`config.mk`:
```
export PLATFORM = ihp-sg13g2
export DESIGN_NAME = muldiv_seq
export DESIGN_NICKNAME = d
export VERILOG_FILES = /design/src/rtl/muldiv_seq.sv
export SDC_FILE = /design/constraint.sdc
export NUM_CORES = 1
export LEC_CHECK = 0
export ABC_AREA = 1
export BUFFER_PORTS_ARGS = -buffer_cell sg13g2_buf_1
export CORE_MARGIN = 17
export CORE_UTILIZATION = 44
export DETAILED_ROUTE_END_ITERATION = 12
export GPL_TIMING_DRIVEN = 1
export PLACE_DENSITY = 0.61
export SLEW_MARGIN = 10
export SYNTH_ARGS = -nofsm -noshare
export SYNTH_HDL_FRONTEND = slang
export SYNTH_SLANG_ARGS = --single-unit
```
`constraint.sdc`:
```
create_clock -name clk -period 9.75 [get_ports clk]
set_input_delay 0.975 -clock clk [delete_from_list [all_inputs] [get_ports clk]]
set_output_delay 0.975 -clock clk [all_outputs]
set_load 0.01 [all_outputs]
```
`src/rtl/muldiv_seq.sv`:
```
// Iterative multiply/divide sequencer owning the HI/LO register pair.
// One shared 2*XLEN shift/accumulate register, one bit per cycle.
module muldiv_seq #(
  parameter int XLEN = 32
) (
  input  logic            clk,
  input  logic            reset,
  input  logic            start,
  input  logic [2:0]      op,
  input  logic [XLEN-1:0] rs_val,
  input  logic [XLEN-1:0] rt_val,
  input  logic            hilo_rd,
  input  logic            flush,
  output logic            busy,
  output logic            stall,
  output logic            done,
  output logic [XLEN-1:0] hi,
  output logic [XLEN-1:0] lo
);

  localparam int CW = $clog2(XLEN);

  typedef enum logic [1:0] {IDLE, MUL, DIV, FIX} state_t;

  state_t            state, state_n;
  logic [2*XLEN-1:0] acc;
  logic [XLEN-1:0]   bop;
  logic [CW-1:0]     cnt;
  logic              sign_q, sign_r, is_div, dz;

  logic              sa, sb, is_md, rt_zero;
  logic [XLEN-1:0]   abs_a, abs_b;
  logic [XLEN:0]     mul_sum, div_trial;
  logic [2*XLEN-1:0] mul_nxt, div_nxt, prod_fix;
  logic [XLEN-1:0]   q_fix, r_fix;

  assign busy    = (state != IDLE);
  assign stall   = busy & (start | hilo_rd);
  assign is_md   = start & ~op[2];
  assign rt_zero = (rt_val == '0);

  assign sa    = ~op[0] & rs_val[XLEN-1];
  assign sb    = ~op[0] & rt_val[XLEN-1];
  assign abs_a = sa ? -rs_val : rs_val;
  assign abs_b = sb ? -rt_val : rt_val;

  // MUL: multiplier sits in the low half and shifts out as partial sums shift in
  assign mul_sum = {1'b0, acc[2*XLEN-1:XLEN]}
                 + (acc[0] ? {1'b0, bop} : '0);
  assign mul_nxt = {mul_sum, acc[XLEN-1:1]};

  // DIV: remainder in the high half, dividend/quotient in the low half
  assign div_trial = acc[2*XLEN-1:XLEN-1] - {1'b0, bop};
  assign div_nxt   = div_trial[XLEN]
                   ? {acc[2*XLEN-2:0], 1'b0}
                   : {div_trial[XLEN-1:0], acc[XLEN-2:0], 1'b1};

  assign prod_fix = sign_q ? -acc : acc;
  assign q_fix    = sign_q ? -acc[XLEN-1:0] : acc[XLEN-1:0];
  assign r_fix    = sign_r ? -acc[2*XLEN-1:XLEN]
                           : acc[2*XLEN-1:XLEN];

  always_ff @(posedge clk) begin
    if (reset) state <= IDLE;
    else       state <= state_n;
  end

  always_comb begin
    state_n = state;
    unique case (state)
      IDLE: begin
        if (is_md) begin
          if (op[1] && rt_zero) state_n = FIX;
          else if (op[1])       state_n = DIV;
          else                  state_n = MUL;
        end
      end
      MUL, DIV: begin
        if (cnt == CW'(XLEN-1)) state_n = FIX;
      end
      FIX:     state_n = IDLE;
      default: state_n = IDLE;
    endcase
    if (flush) state_n = IDLE;
  end

  always_ff @(posedge clk) begin
    if (reset) begin
      hi     <= '0;
      lo     <= '0;
      done   <= 1'b0;
      acc    <= '0;
      bop    <= '0;
      cnt    <= '0;
      sign_q <= 1'b0;
      sign_r <= 1'b0;
      is_div <= 1'b0;
      dz     <= 1'b0;
    end else begin
      done <= 1'b0;
      if (!flush) begin
        unique case (state)
          IDLE: begin
            if (start) begin
              unique case (op)
                3'd4: hi <= rs_val;
                3'd5: lo <= rs_val;
                3'd0, 3'd1, 3'd2, 3'd3: begin
                  cnt    <= '0;
                  is_div <= op[1];
                  dz     <= op[1] & rt_zero;
                  sign_q <= sa ^ sb;
                  sign_r <= sa;
                  bop    <= op[1] ? abs_b : abs_a;
                  if (op[1] && rt_zero)
                    acc <= {rs_val, {XLEN{1'b1}}};
                  else
                    acc <= {{XLEN{1'b0}}, op[1] ? abs_a : abs_b};
                end
                default: ;
              endcase
            end
          end
          MUL: begin
            acc <= mul_nxt;
            cnt <= cnt + CW'(1);
          end
          DIV: begin
            acc <= div_nxt;
            cnt <= cnt + CW'(1);
          end
          FIX: begin
            done <= 1'b1;
            if (dz) begin
              hi <= acc[2*XLEN-1:XLEN];
              lo <= acc[XLEN-1:0];
            end else if (is_div) begin
              hi <= r_fix;
              lo <= q_fix;
            end else begin
              {hi, lo} <= prod_fix;
            end
          end
          default: ;
        endcase
      end
    end
  end

endmodule

```
Word-level counts from Yosys, hierarchy flattened
Cells that the tools add are included.
- flip-flop bits (word level): 172
- latch bits: 0
- bits in writable memories: 0
- bits in read-only memories: 0
- input bits: 72
- output and inout bits: 67
- word-level logic and storage cells: 93
- memories kept: 0
- add/sub/neg operators: 8
- $mul: 0
- divide/modulo/power cells: 0
- magnitude comparators: 0
- equality and inequality tests: 15
- shift-type cells: 0
- multiplexer cells: 32
- bitwise operators: 10
- reductions and logical operators: 17
- operator list (cell ; number):
    2-to-1 mux 32 bit ; 15
    2-to-1 mux 64 bit ; 5
    case mux 64 bit (3 select lines) ; 1
    negation 32 bit ; 4
    case mux 32 bit (2 select lines) ; 2
    negation 64 bit ; 1
    adder 32 x 32 -> 33 bit ; 1
    subtractor 33 x 32 -> 33 bit ; 1
    logical NOT 32 bit ; 1
    AND reduction 4 bit ; 5
    2-to-1 mux 5 bit ; 2
    != test 2 bit, second input constant ; 5
    case mux 5 bit (2 select lines) ; 1
    2-to-1 mux 2 bit ; 4
    equality test 3 x 2 -> 1 bit, second input constant ; 2
    equality test 3 bit, second input constant ; 2
    case mux 2 bit (3 select lines) ; 1
    nonzero test 2 bit ; 3
    adder 5 x 1 -> 5 bit, second input constant ; 1
    AND 1 bit ; 5
    equality test 5 bit, second input constant ; 1
    equality test 2 bit, second input constant ; 2
    OR reduction 2 bit ; 2
    OR reduction 4 bit ; 1
    other kinds (12) ; 14

Depth between registers and ports, before layout
Gate-level depths: netlist of the first run.
- word-level depth: 8
- depth in mapped cells: 44
- mapped depth without buffers: 42

Least setup slack after synthesis of the first run
OpenSTA, ideal clock, no wires.
- path kind: input to register
- start point: input port rt_val[1]
- end point: register acc[63]
- setup time: 0.123 ns
- arrival time: 4.055 ns
- data required time: 9.627 ns
- setup slack: 5.571 ns
- stages: 42
- path buffers: 1
- cell sequence: inv_1 > nand3b_1 > or2_1 > nor2_1 > inv_1 > nor2_1 > nand3b_1 > or2_1 > nor2_1 > inv_1 > nor2_1 > inv_1 > nor2_1 > nand2b_1 > nor2_1 > inv_1 > nor2_2 > inv_1 > (+6 left out) > nor2_1 > nand2b_1 > nor2_1 > inv_1 > nor2_1 > inv_1 > nor3_1 > nand2b_1 > nor3_1 > nand2_1 > nor2_1 > inv_1 > nor2_1 > buf_8 > inv_4 > o21ai_1 > a21oi_1 > a21oi_1
- word-level cells in the longest chain between the ends: 6
- ends and longest elaborated chain (item ; line ; RTL):
    from (decl) ; 11 ; input logic [XLEN-1:0] rt_val,
    logical NOT 32 bit ; 40 ; assign rt_zero = (rt_val == '0);
    logical AND 1 bit ; 115 ; if (op[1] && rt_zero)
    2-to-1 mux 64 bit ; 115 ;
    2-to-1 mux 64 bit ; 105 ; unique case (op)
    2-to-1 mux 64 bit ; 104 ; if (start) begin
    case mux 64 bit (3 select lines) ; 102 ; unique case (state)
    to (signal assigned) ; 116 ; acc <= {rs_val, {XLEN{1'b1}}};
    to (signal assigned) ; 118 ; acc <= {{XLEN{1'b0}}, op[1] ? abs_a : abs_b};
    to (signal assigned) ; 125 ; acc <= mul_nxt;
    to (decl) ; 26 ; logic [2*XLEN-1:0] acc;
No other way between the ends. The select of a mux whose other input is x is not followed.
A chain may end at the register's enable or synchronous reset.

Worst setup path after layout of the first run
- start point: input port rt_val[0]
- end point: register acc[40]
The elaborated chain is that of the path after synthesis.

==> reports/results.ini, run 1 <==
[placed_design]
place_hpwl_um = 65100
numPortBuffers = 138
place.gp.congestion = 0.536

[sta]
period_minus_slack_ns = 5.44
skew_ns = 0.0120
drv_fanout = 1
setup_tns_ns = 0
drv_slew = 0
rsz0062_at_grt = false
relSlewSlack_pct = 70.9
hold_viol = 0
worst_slew_pin_slew_ns = 0.729
post-route-period-util_pct = 55.8
fmax_mhz = 184
final-setup-viol-count = 0

[logic_synthesis]
yosysTopAreaCell = dfrbpq_1
syn_avg_cell_area_sq_um = 12.3
synth_top_area_share_pct = 29.5
ys_types = 35
syn_inst = 2320
synth_area_sq_um = 28600
yosysWarnings = 1
ys_seq_area_share_pct = 29.5
ys.flop_type = dfrbpq_1
yosys-top-cells-area = dfrbpq_1, a21oi_1, o21ai_1, nor2_1, nand2_1
synth-seq-cells = 172

[floorplan]
start_util_pct = 45.0
fp.dieArea_sq_um = 83400
die_w_um = 289
coreArea_sq_um = 63500
die_h_um = 289
io_pins = 139
taps = 0
rows = 66

[status]
status = finished, violations left
violations = fanout limit

[setup_path]
required_ns = 10.00
r2r_cells = 42
critPathLaunch = rt_val[0]
arrival_ns = 5.69
rr_startpoint = acc[0]
cpPeakStageDelay_ns = 0.45
crit_top_cell = nor2_1
crit_path_top_delay_cell = nor2_1
r2r_end = hi[27]
path_max_fanout = 8
worstSetupEndpointType = flop
start_kind = primary input
worstSetupPathType = in -> reg
rrSetupSlack_ns = 4.98

[finish]
antenna_cells = 0
syn_to_final_growth_pct = 6.96
n_fill_cell = 4018
nNetsFinal = 2692
drive_above_1_share_pct = 3.65

[routing]
via_per_inst = 6.48
firstDrtPassIters = 5
remaining_drc_errors = 0
wirelength_um = 78700
num_vias = 17030
post_drt_wl_per_cell_um = 29.9
first_iter_violations = 1389
antenna_left = 0

[power]
switchingPower_mw = 0.554
p_total_mw = 2.17
power_density_nw_per_um2 = 71.1
p_leak_nw = 2150
combinationalPowerShare_pct = 18.2
peakVddDrop_uv = 1630
switching_share_pct = 25.5
power_frac_seq_pct = 47.3
clock_power_share_pct = 34.5
intPower_mw = 1.62

[worst_hold_path]
hold_path.startpoint = cnt[2]
worstHoldPathCells = 2
hold_class = reg -> reg
whs_endpoint = cnt[2]

[cts]
cts_root_buffer = buf_8
clk_path_buf_depth = 3
path_clk_slew_ns = 0.03
clk_latency_ns = 0.39
cts_setup_buffers = 0
h-tree-depth = 5
cts.sinks = 172
postCtsResizedCells = 0
cts_buffers = 49
cts_tree = built
cts_hold_buf = 0

[run]
cap_violations = 0

[global_route]
grt-ovfl-total = 0
gr-usage-all-layers_pct = 12.0
grt_pass1_wl_um = 117000
grt_max_degree = 17
grt_pass1_vias = 16628
antenna_found_initial = 0

==> power by group through the flow <==
| stage | sequential [mW] | combinational, mW | clock, mW |
|---|---|---|---|
| 3_3_place_gp | 1.04 | 0.378 | 0 |
| 2_1_floorplan | 1.02 | 0.340 | 0 |
| 3_5_place_dp | 1.04 | 0.384 | 0 |
| 5_1_grt | 1.03 | 0.438 | 0.784 |
| 6_report | 1.03 | 0.395 | 0.749 |
| 4_1_cts | 1.03 | 0.386 | 0.751 |
==> metrics by stage <==
step	utilization (%)	instance area, sq um	hold WS [ns]	setup WS, ns	cells
after floorplan	-	29800	0.269	5.57	2491
after global placement	45.6	29000	0.280	4.22	2569
after detailed placement	45.6	29000	0.285	4.13	2569
after CTS	48.1	30500	0.293	4.53	2630
after global routing	48.1	30500	0.306	3.82	2630
final	48.1	30500	0.291	4.31	2630
==> routing by layer <==
metal,part of all wire (%),global-route usage [%],wire (um)
Metal3,44,19.3,34900
Metal5,0.11,0.0204,87
Metal2,48,29.1,38100
Metal4,7.1,0.788,5560
==> critical path, delay by kind of cell <==
kind | cells | cell delay [ns]
AND/OR/NAND/NOR | 27 | 3.30
buffers and inverters | 13 | 1.19
AO/OA/AOI/OAI | 2 | 0.22
==> sequential cells by signal, summed over array words and instances (netlist names) <==
register,flops
lo,32
sign_r,1
sign_q,1
cnt,5
dz,1
bop,32
done,1
acc,64
hi,32
state,2
is_div,1
==> synth_stat cells (10+ instances only) <==
master and number:
a21o_1 13, a21oi_1 389, a221oi_1 72, a22oi_1 40, and2_1 10, buf_1 134
buf_2 21, buf_8 61, dfrbpq_1 172, inv_1 208, nand2_1 220, nand2_2 11
nand2b_1 29, nand3_1 116, nand3b_1 38, nor2_1 222, nor2_2 17, nor2b_1 52
nor3_1 68, o21ai_1 282, xnor2_1 56, xor2_1 32
==> cells by family (layout without fill, tap and decap cells) <==
kind of cell	count (synthesis)	in the layout	synth area share, %
and+or+nand+nor	804	804	23.6
AOI/OAI and AO/OA	799	799	27.2
buffers and inverters	456	595	15.2
DFF	172	172	29.5
xor gates and xnor gates	88	88	4.47
other	1	172	0.0254
==> worst max-delay path by stage <==
stage	end	slack, ns
2_1_floorplan	acc[63]	5.57
3_3_place_gp	acc[40]	4.22
3_5_place_dp	acc[40]	4.13
4_1_cts	acc[40]	4.53
5_1_grt	acc[42]	3.82
6_report	acc[40]	4.31
==> area by class of cell <==
| type | count | area [sq um] | area share, % |
|---|---|---|---|
| Inverter | 221 | 1240 | 4.08 |
| Timing Repair Buffer | 313 | 2270 | 7.44 |
| Clock buffer | 49 | 1500 | 4.92 |
| Clock inverter | 12 | 65.3 | 0.214 |
| Sequential cell | 172 | 8430 | 27.6 |
| Multi-Input combinational cell | 1691 | 15800 | 51.7 |
| Tie cell | 172 | 1250 | 4.09 |
==> cell usage in the layout, fill, tap and decap left out, types with 29 or more instances in the layout <==
master and instances:
nand3_1 116, a221oi_1 72, xor2_1 32, nand2b_1 29
a21oi_1 389, nor2_1 222, buf_8 33, nand2_1 220
nor3_1 68, dfrbpq_1 172, inv_1 220, buf_1 313
nand3b_1 38, nor2b_1 52, tiehi 172, a22oi_1 40
xnor2_1 56, o21ai_1 282
Note: power is estimated with default switching activity, not from simulation.
==> run 2, diff against run 1 <==
--- a/config.mk
+++ b/config.mk
@@ -11,7 +11,7 @@
 export CORE_UTILIZATION = 44
 export DETAILED_ROUTE_END_ITERATION = 12
 export GPL_TIMING_DRIVEN = 1
-export PLACE_DENSITY = 0.61
+export PLACE_DENSITY = 0.63
 export SLEW_MARGIN = 10
 export SYNTH_ARGS = -nofsm -noshare
 export SYNTH_HDL_FRONTEND = slang
==> constraint.sdc (replaced) <==
create_clock -name clk -period 4.7 [get_ports clk]
set_input_delay 0.47 -clock clk [delete_from_list [all_inputs] [get_ports clk]]
set_output_delay 0.47 -clock clk [all_outputs]
set_load 0.01 [all_outputs]
==> reports/results.ini, run 2 (synthesized netlist as in run 1, its figures left out) <==
[status]
status = finished, violations left
violations = fanout limit

[routing]
first_iter_violations = 1321
wl_metal4_um = 4900
post_drt_wl_per_cell_um = 29.5
firstDrtPassIters = 5
num_vias = 17192
antenna_left = 0
top_layer = Metal5
wirelength_um = 77800
remaining_drc_errors = 0
via_per_inst = 6.51
drt-metal2-wl_um = 38000
route.metal3.wl_um = 34800

[floorplan]
rows = 66
coreArea_sq_um = 63500
io_pins = 139
start_util_pct = 45.0
die_h_um = 289
taps = 0
die_w_um = 289
fp.dieArea_sq_um = 83400

[global_route]
grt_pass1_wl_um = 116000
grt_pass1_vias = 16818
gr-usage-all-layers_pct = 11.9
grt-ovfl-total = 0
antenna_found_initial = 0
grt_max_degree = 17

[finish]
largest_reg_flops = 64
layout_commonest_cell = a21oi_1
top_register = acc
layout_common_cells = a21oi_1, buf_1, o21ai_1
nNetsFinal = 2702
drive_above_1_share_pct = 3.79
syn_to_final_growth_pct = 7.35
antenna_cells = 0

[sta]
final-setup-viol-count = 0
setup_tns_ns = 0
drv_fanout = 1
post-route-period-util_pct = 92.7
drv_slew = 0
worst_slew_pin_slew_ns = 0.605
skew_ns = 0.00713
period_minus_slack_ns = 4.35
fmax_mhz = 230
rsz0062_at_grt = true
hold_viol = 0
relSlewSlack_pct = 75.9

[setup_path]
arrival_ns = 4.61
start_kind = flop
crit_path_top_delay_cell = dfrbpq_1
path_max_fanout = 4
worstSetupPathType = reg -> reg
required_ns = 4.96
crit_top_cell = nor2_2
worstSetupEndpointType = flop
cpPeakStageDelay_ns = 0.22

[placed_design]
place.gp.congestion = 0.539
numPortBuffers = 138
place_hpwl_um = 64000

[cts]
cts_root_buffer = buf_8
cts_tree = built
cts_buffers = 49
clk_latency_ns = 0.39
cts.sinks = 172
path_clk_slew_ns = 0.03
clk_path_buf_depth = 3
h-tree-depth = 5
cts_hold_buf = 0

[power]
peakVddDrop_uv = 5490
p_leak_nw = 2130
power_density_nw_per_um2 = 147
p_total_mw = 4.51

[run]
cap_violations = 0

[worst_hold_path]
hold_class = reg -> reg

-- run 2: cell count changes in the layout (fill, tap and decap cells not counted), sizes merged --
cell | previous run | this run
buf | 362 | 372
-- run 2: path summary, 6_finish.rpt --
check               from  endpoint  slack [ns]  depth (start not counted)
setup / recovery  acc[0]    hi[27]        0.35                         43
hold / removal     lo[0]     lo[0]        0.29                          2
setup reg to reg  acc[0]    hi[27]        0.35                         43
hold reg to reg    lo[0]     lo[0]        0.29                          2
-- run 2: area by class of cell --
type	instances	area, sq um
clock buffers	49	1500
clock inverters	12	65.3
fillers	4049	32800
inverters	221	1240
multi-input cells	1691	15800
flip-flops and latches	172	8430
tie cells	172	1250
repair buffers	323	2380
-- run 2: where the power goes --
part	internal [mW]	switching, mW
clock network	1.02	0.535
logic	0.263	0.559
registers	2.07	0.0582
-- run 2: worst max-delay path: cells and delay by family (launching register included) --
family | cells | cell delay, ns
buffers and inverters | 7 | 0.36
DFF | 1 | 0.22
and+or+nand+nor | 33 | 3.27
AOI/OAI and AO/OA | 3 | 0.35
-- run 2: timing repair --
action / 4_1_cts / 5_1_grt
gates resized for setup: 0 / 1
hold endpoints to repair: 0 / 0
endpoints found under the setup margin: 0 / 15
setup buffers: 0 / 3
-- run 2: routing by layer --
metal   GRT usage [%]  up-vias
Metal5              0        -
Metal4          0.604       17
Metal3           19.3      699
Metal2           28.9     8021
Metal1              -     8455
-- run 2: stage by stage --
step                instances  util (%)  worst slack (ns)  hold slack, ns  instance area, sq um
floorplan                2491         -              1.03           0.269                 29800
global placement         2576      45.8             0.193           0.277                 29000
detailed placement       2576      45.8             0.130           0.280                 29000
CTS                      2637      48.2             0.328           0.289                 30600
global route             2640      48.3           -0.0295           0.312                 30700
finish                   2640      48.3             0.345           0.286                 30700
==> run 3, diff against run 2 <==
--- a/config.mk
+++ b/config.mk
@@ -11,7 +11,7 @@
 export CORE_UTILIZATION = 44
 export DETAILED_ROUTE_END_ITERATION = 12
 export GPL_TIMING_DRIVEN = 1
-export PLACE_DENSITY = 0.63
+export PLACE_DENSITY = 0.61
 export SLEW_MARGIN = 10
 export SYNTH_ARGS = -nofsm -noshare
 export SYNTH_HDL_FRONTEND = slang
==> constraint.sdc (replaced) <==
create_clock -name clk -period 4.8 [get_ports clk]
set_input_delay 0.48 -clock clk [delete_from_list [all_inputs] [get_ports clk]]
set_output_delay 0.48 -clock clk [all_outputs]
set_load 0.01 [all_outputs]
==> reports/results.ini, run 3 (synthesized netlist as in run 1, its figures left out) <==
[sta]
worst_slew_pin_slew_ns = 0.801
rsz0062_at_grt = false
fmax_mhz = 232
period_minus_slack_ns = 4.31
post-route-period-util_pct = 89.8
setup_tns_ns = 0
relSlewSlack_pct = 68.0
drv_slew = 0
final-setup-viol-count = 0
skew_ns = 0.00965
drv_fanout = 1
hold_viol = 0

[finish]
syn_to_final_growth_pct = 7.35
layout.cells.non_filler = 2639
nNetsFinal = 2701
n_fill_cell = 4018
largest_reg_flops = 64
layout_commonest_cell = a21oi_1
drive_above_1_share_pct = 4.02
top_register = acc
antenna_cells = 0
layout_common_cells = a21oi_1, buf_1, o21ai_1

[routing]
wirelength_um = 78200
post_drt_wl_per_cell_um = 29.6
antenna_left = 0
remaining_drc_errors = 0
num_vias = 16900
via_per_inst = 6.40
first_iter_violations = 1112
firstDrtPassIters = 4

[placed_design]
numPortBuffers = 138
place.gp.congestion = 0.540
place_inst = 2576
place_hpwl_um = 65000

[cts]
cts.sinks = 172
cts_hold_buf = 0
cts_buffers = 49
cts_tree = built
clk_path_buf_depth = 3
clk_latency_ns = 0.39
h-tree-depth = 5
path_clk_slew_ns = 0.03
cts_root_buffer = buf_8

[setup_path]
crit_path_top_delay_cell = nor3_1
arrival_ns = 4.57
path_max_fanout = 8
cpPeakStageDelay_ns = 0.20
worstSetupPathType = in -> reg
crit_top_cell = nor2_1
required_ns = 5.06
start_kind = primary input
worstSetupEndpointType = flop

[power]
peakVddDrop_uv = 2900
p_total_mw = 4.43
clock_power_share_pct = 34.5
switching_share_pct = 25.6
switchingPower_mw = 1.14
power_frac_seq_pct = 47.1
p_leak_nw = 2140
combinationalPowerShare_pct = 18.4
power_density_nw_per_um2 = 144
intPower_mw = 3.29

[global_route]
grt_max_degree = 17
grt_pass1_vias = 16634
grt_pass1_wl_um = 117000
antenna_found_initial = 0
grt-ovfl-total = 0
gr-usage-all-layers_pct = 12.0

[status]
violations = fanout limit
status = finished, violations left

[floorplan]
rows = 66
die_w_um = 289
start_util_pct = 45.0
taps = 0
io_pins = 139
fp.dieArea_sq_um = 83400
die_h_um = 289
coreArea_sq_um = 63500

[run]
cap_violations = 0

[worst_hold_path]
hold_class = reg -> reg

[run 3: critical path, delay by kind of cell]
| family | cells | cell delay [ns] |
|---|---|---|
| buffers and inverters | 13 | 0.92 |
| AOI/OAI and AO/OA | 2 | 0.22 |
| and+or+nand+nor | 27 | 2.94 |
[run 3: worst paths after layout]
path	from	cells past startpoint	end	slack [ns]
max	rt_val[0]	42	acc[40]	0.49
min	cnt[2]	2	cnt[2]	0.29
max reg2reg	acc[0]	42	hi[27]	0.52
min reg2reg	cnt[2]	2	cnt[2]	0.29
[run 3: timing repair]
item,in CTS,in global routing
hold endpoints to repair,0,0
setup buffers,0,2
setup endpoints to repair,0,10
gates resized for setup,0,4
[run 3: power by group through the flow]
stage	Sequential, mW	Clock, mW	Combinational [mW]
floorplan	2.06	0	0.691
finish	2.09	1.53	0.813
global placement	2.10	0	0.782
global route	2.09	1.61	0.899
detailed placement	2.10	0	0.789
CTS	2.09	1.54	0.793
[run 3: through the flow]
step | setup slack [ns] | area, sq um | utilization (%) | hold WS, ns
floorplan | 1.12 | 29800 | - | 0.269
global placement | 0.184 | 29100 | 45.8 | 0.281
detailed placement | 0.0833 | 29100 | 45.8 | 0.286
CTS | 0.443 | 30600 | 48.3 | 0.293
global route | 0.0641 | 30700 | 48.3 | 0.307
finish | 0.489 | 30700 | 48.3 | 0.290
[run 3: cell type report]
type                    instances  area, sq um  area share (%)
clock inverters                12         65.3           0.213
multi-input cells            1691        15800            51.5
clock buffers                  49         1500            4.91
flip-flops and latches        172         8430            27.5
inverters                     221         1240            4.06
tie cells                     172         1250            4.07
repair buffers                322         2380            7.75
[run 3: routing by layer]
metal / wire length (um) / part of all wire [%] / track usage (%) / vias to the layer above
Metal1: - / - / - / 8461
Metal2: 38900 / 50 / 29.1 / 7830
Metal3: 34900 / 45 / 19.4 / 592
Metal4: 4350 / 5.6 / 0.747 / 17
Metal5: 70 / 0.090 / 0 / -
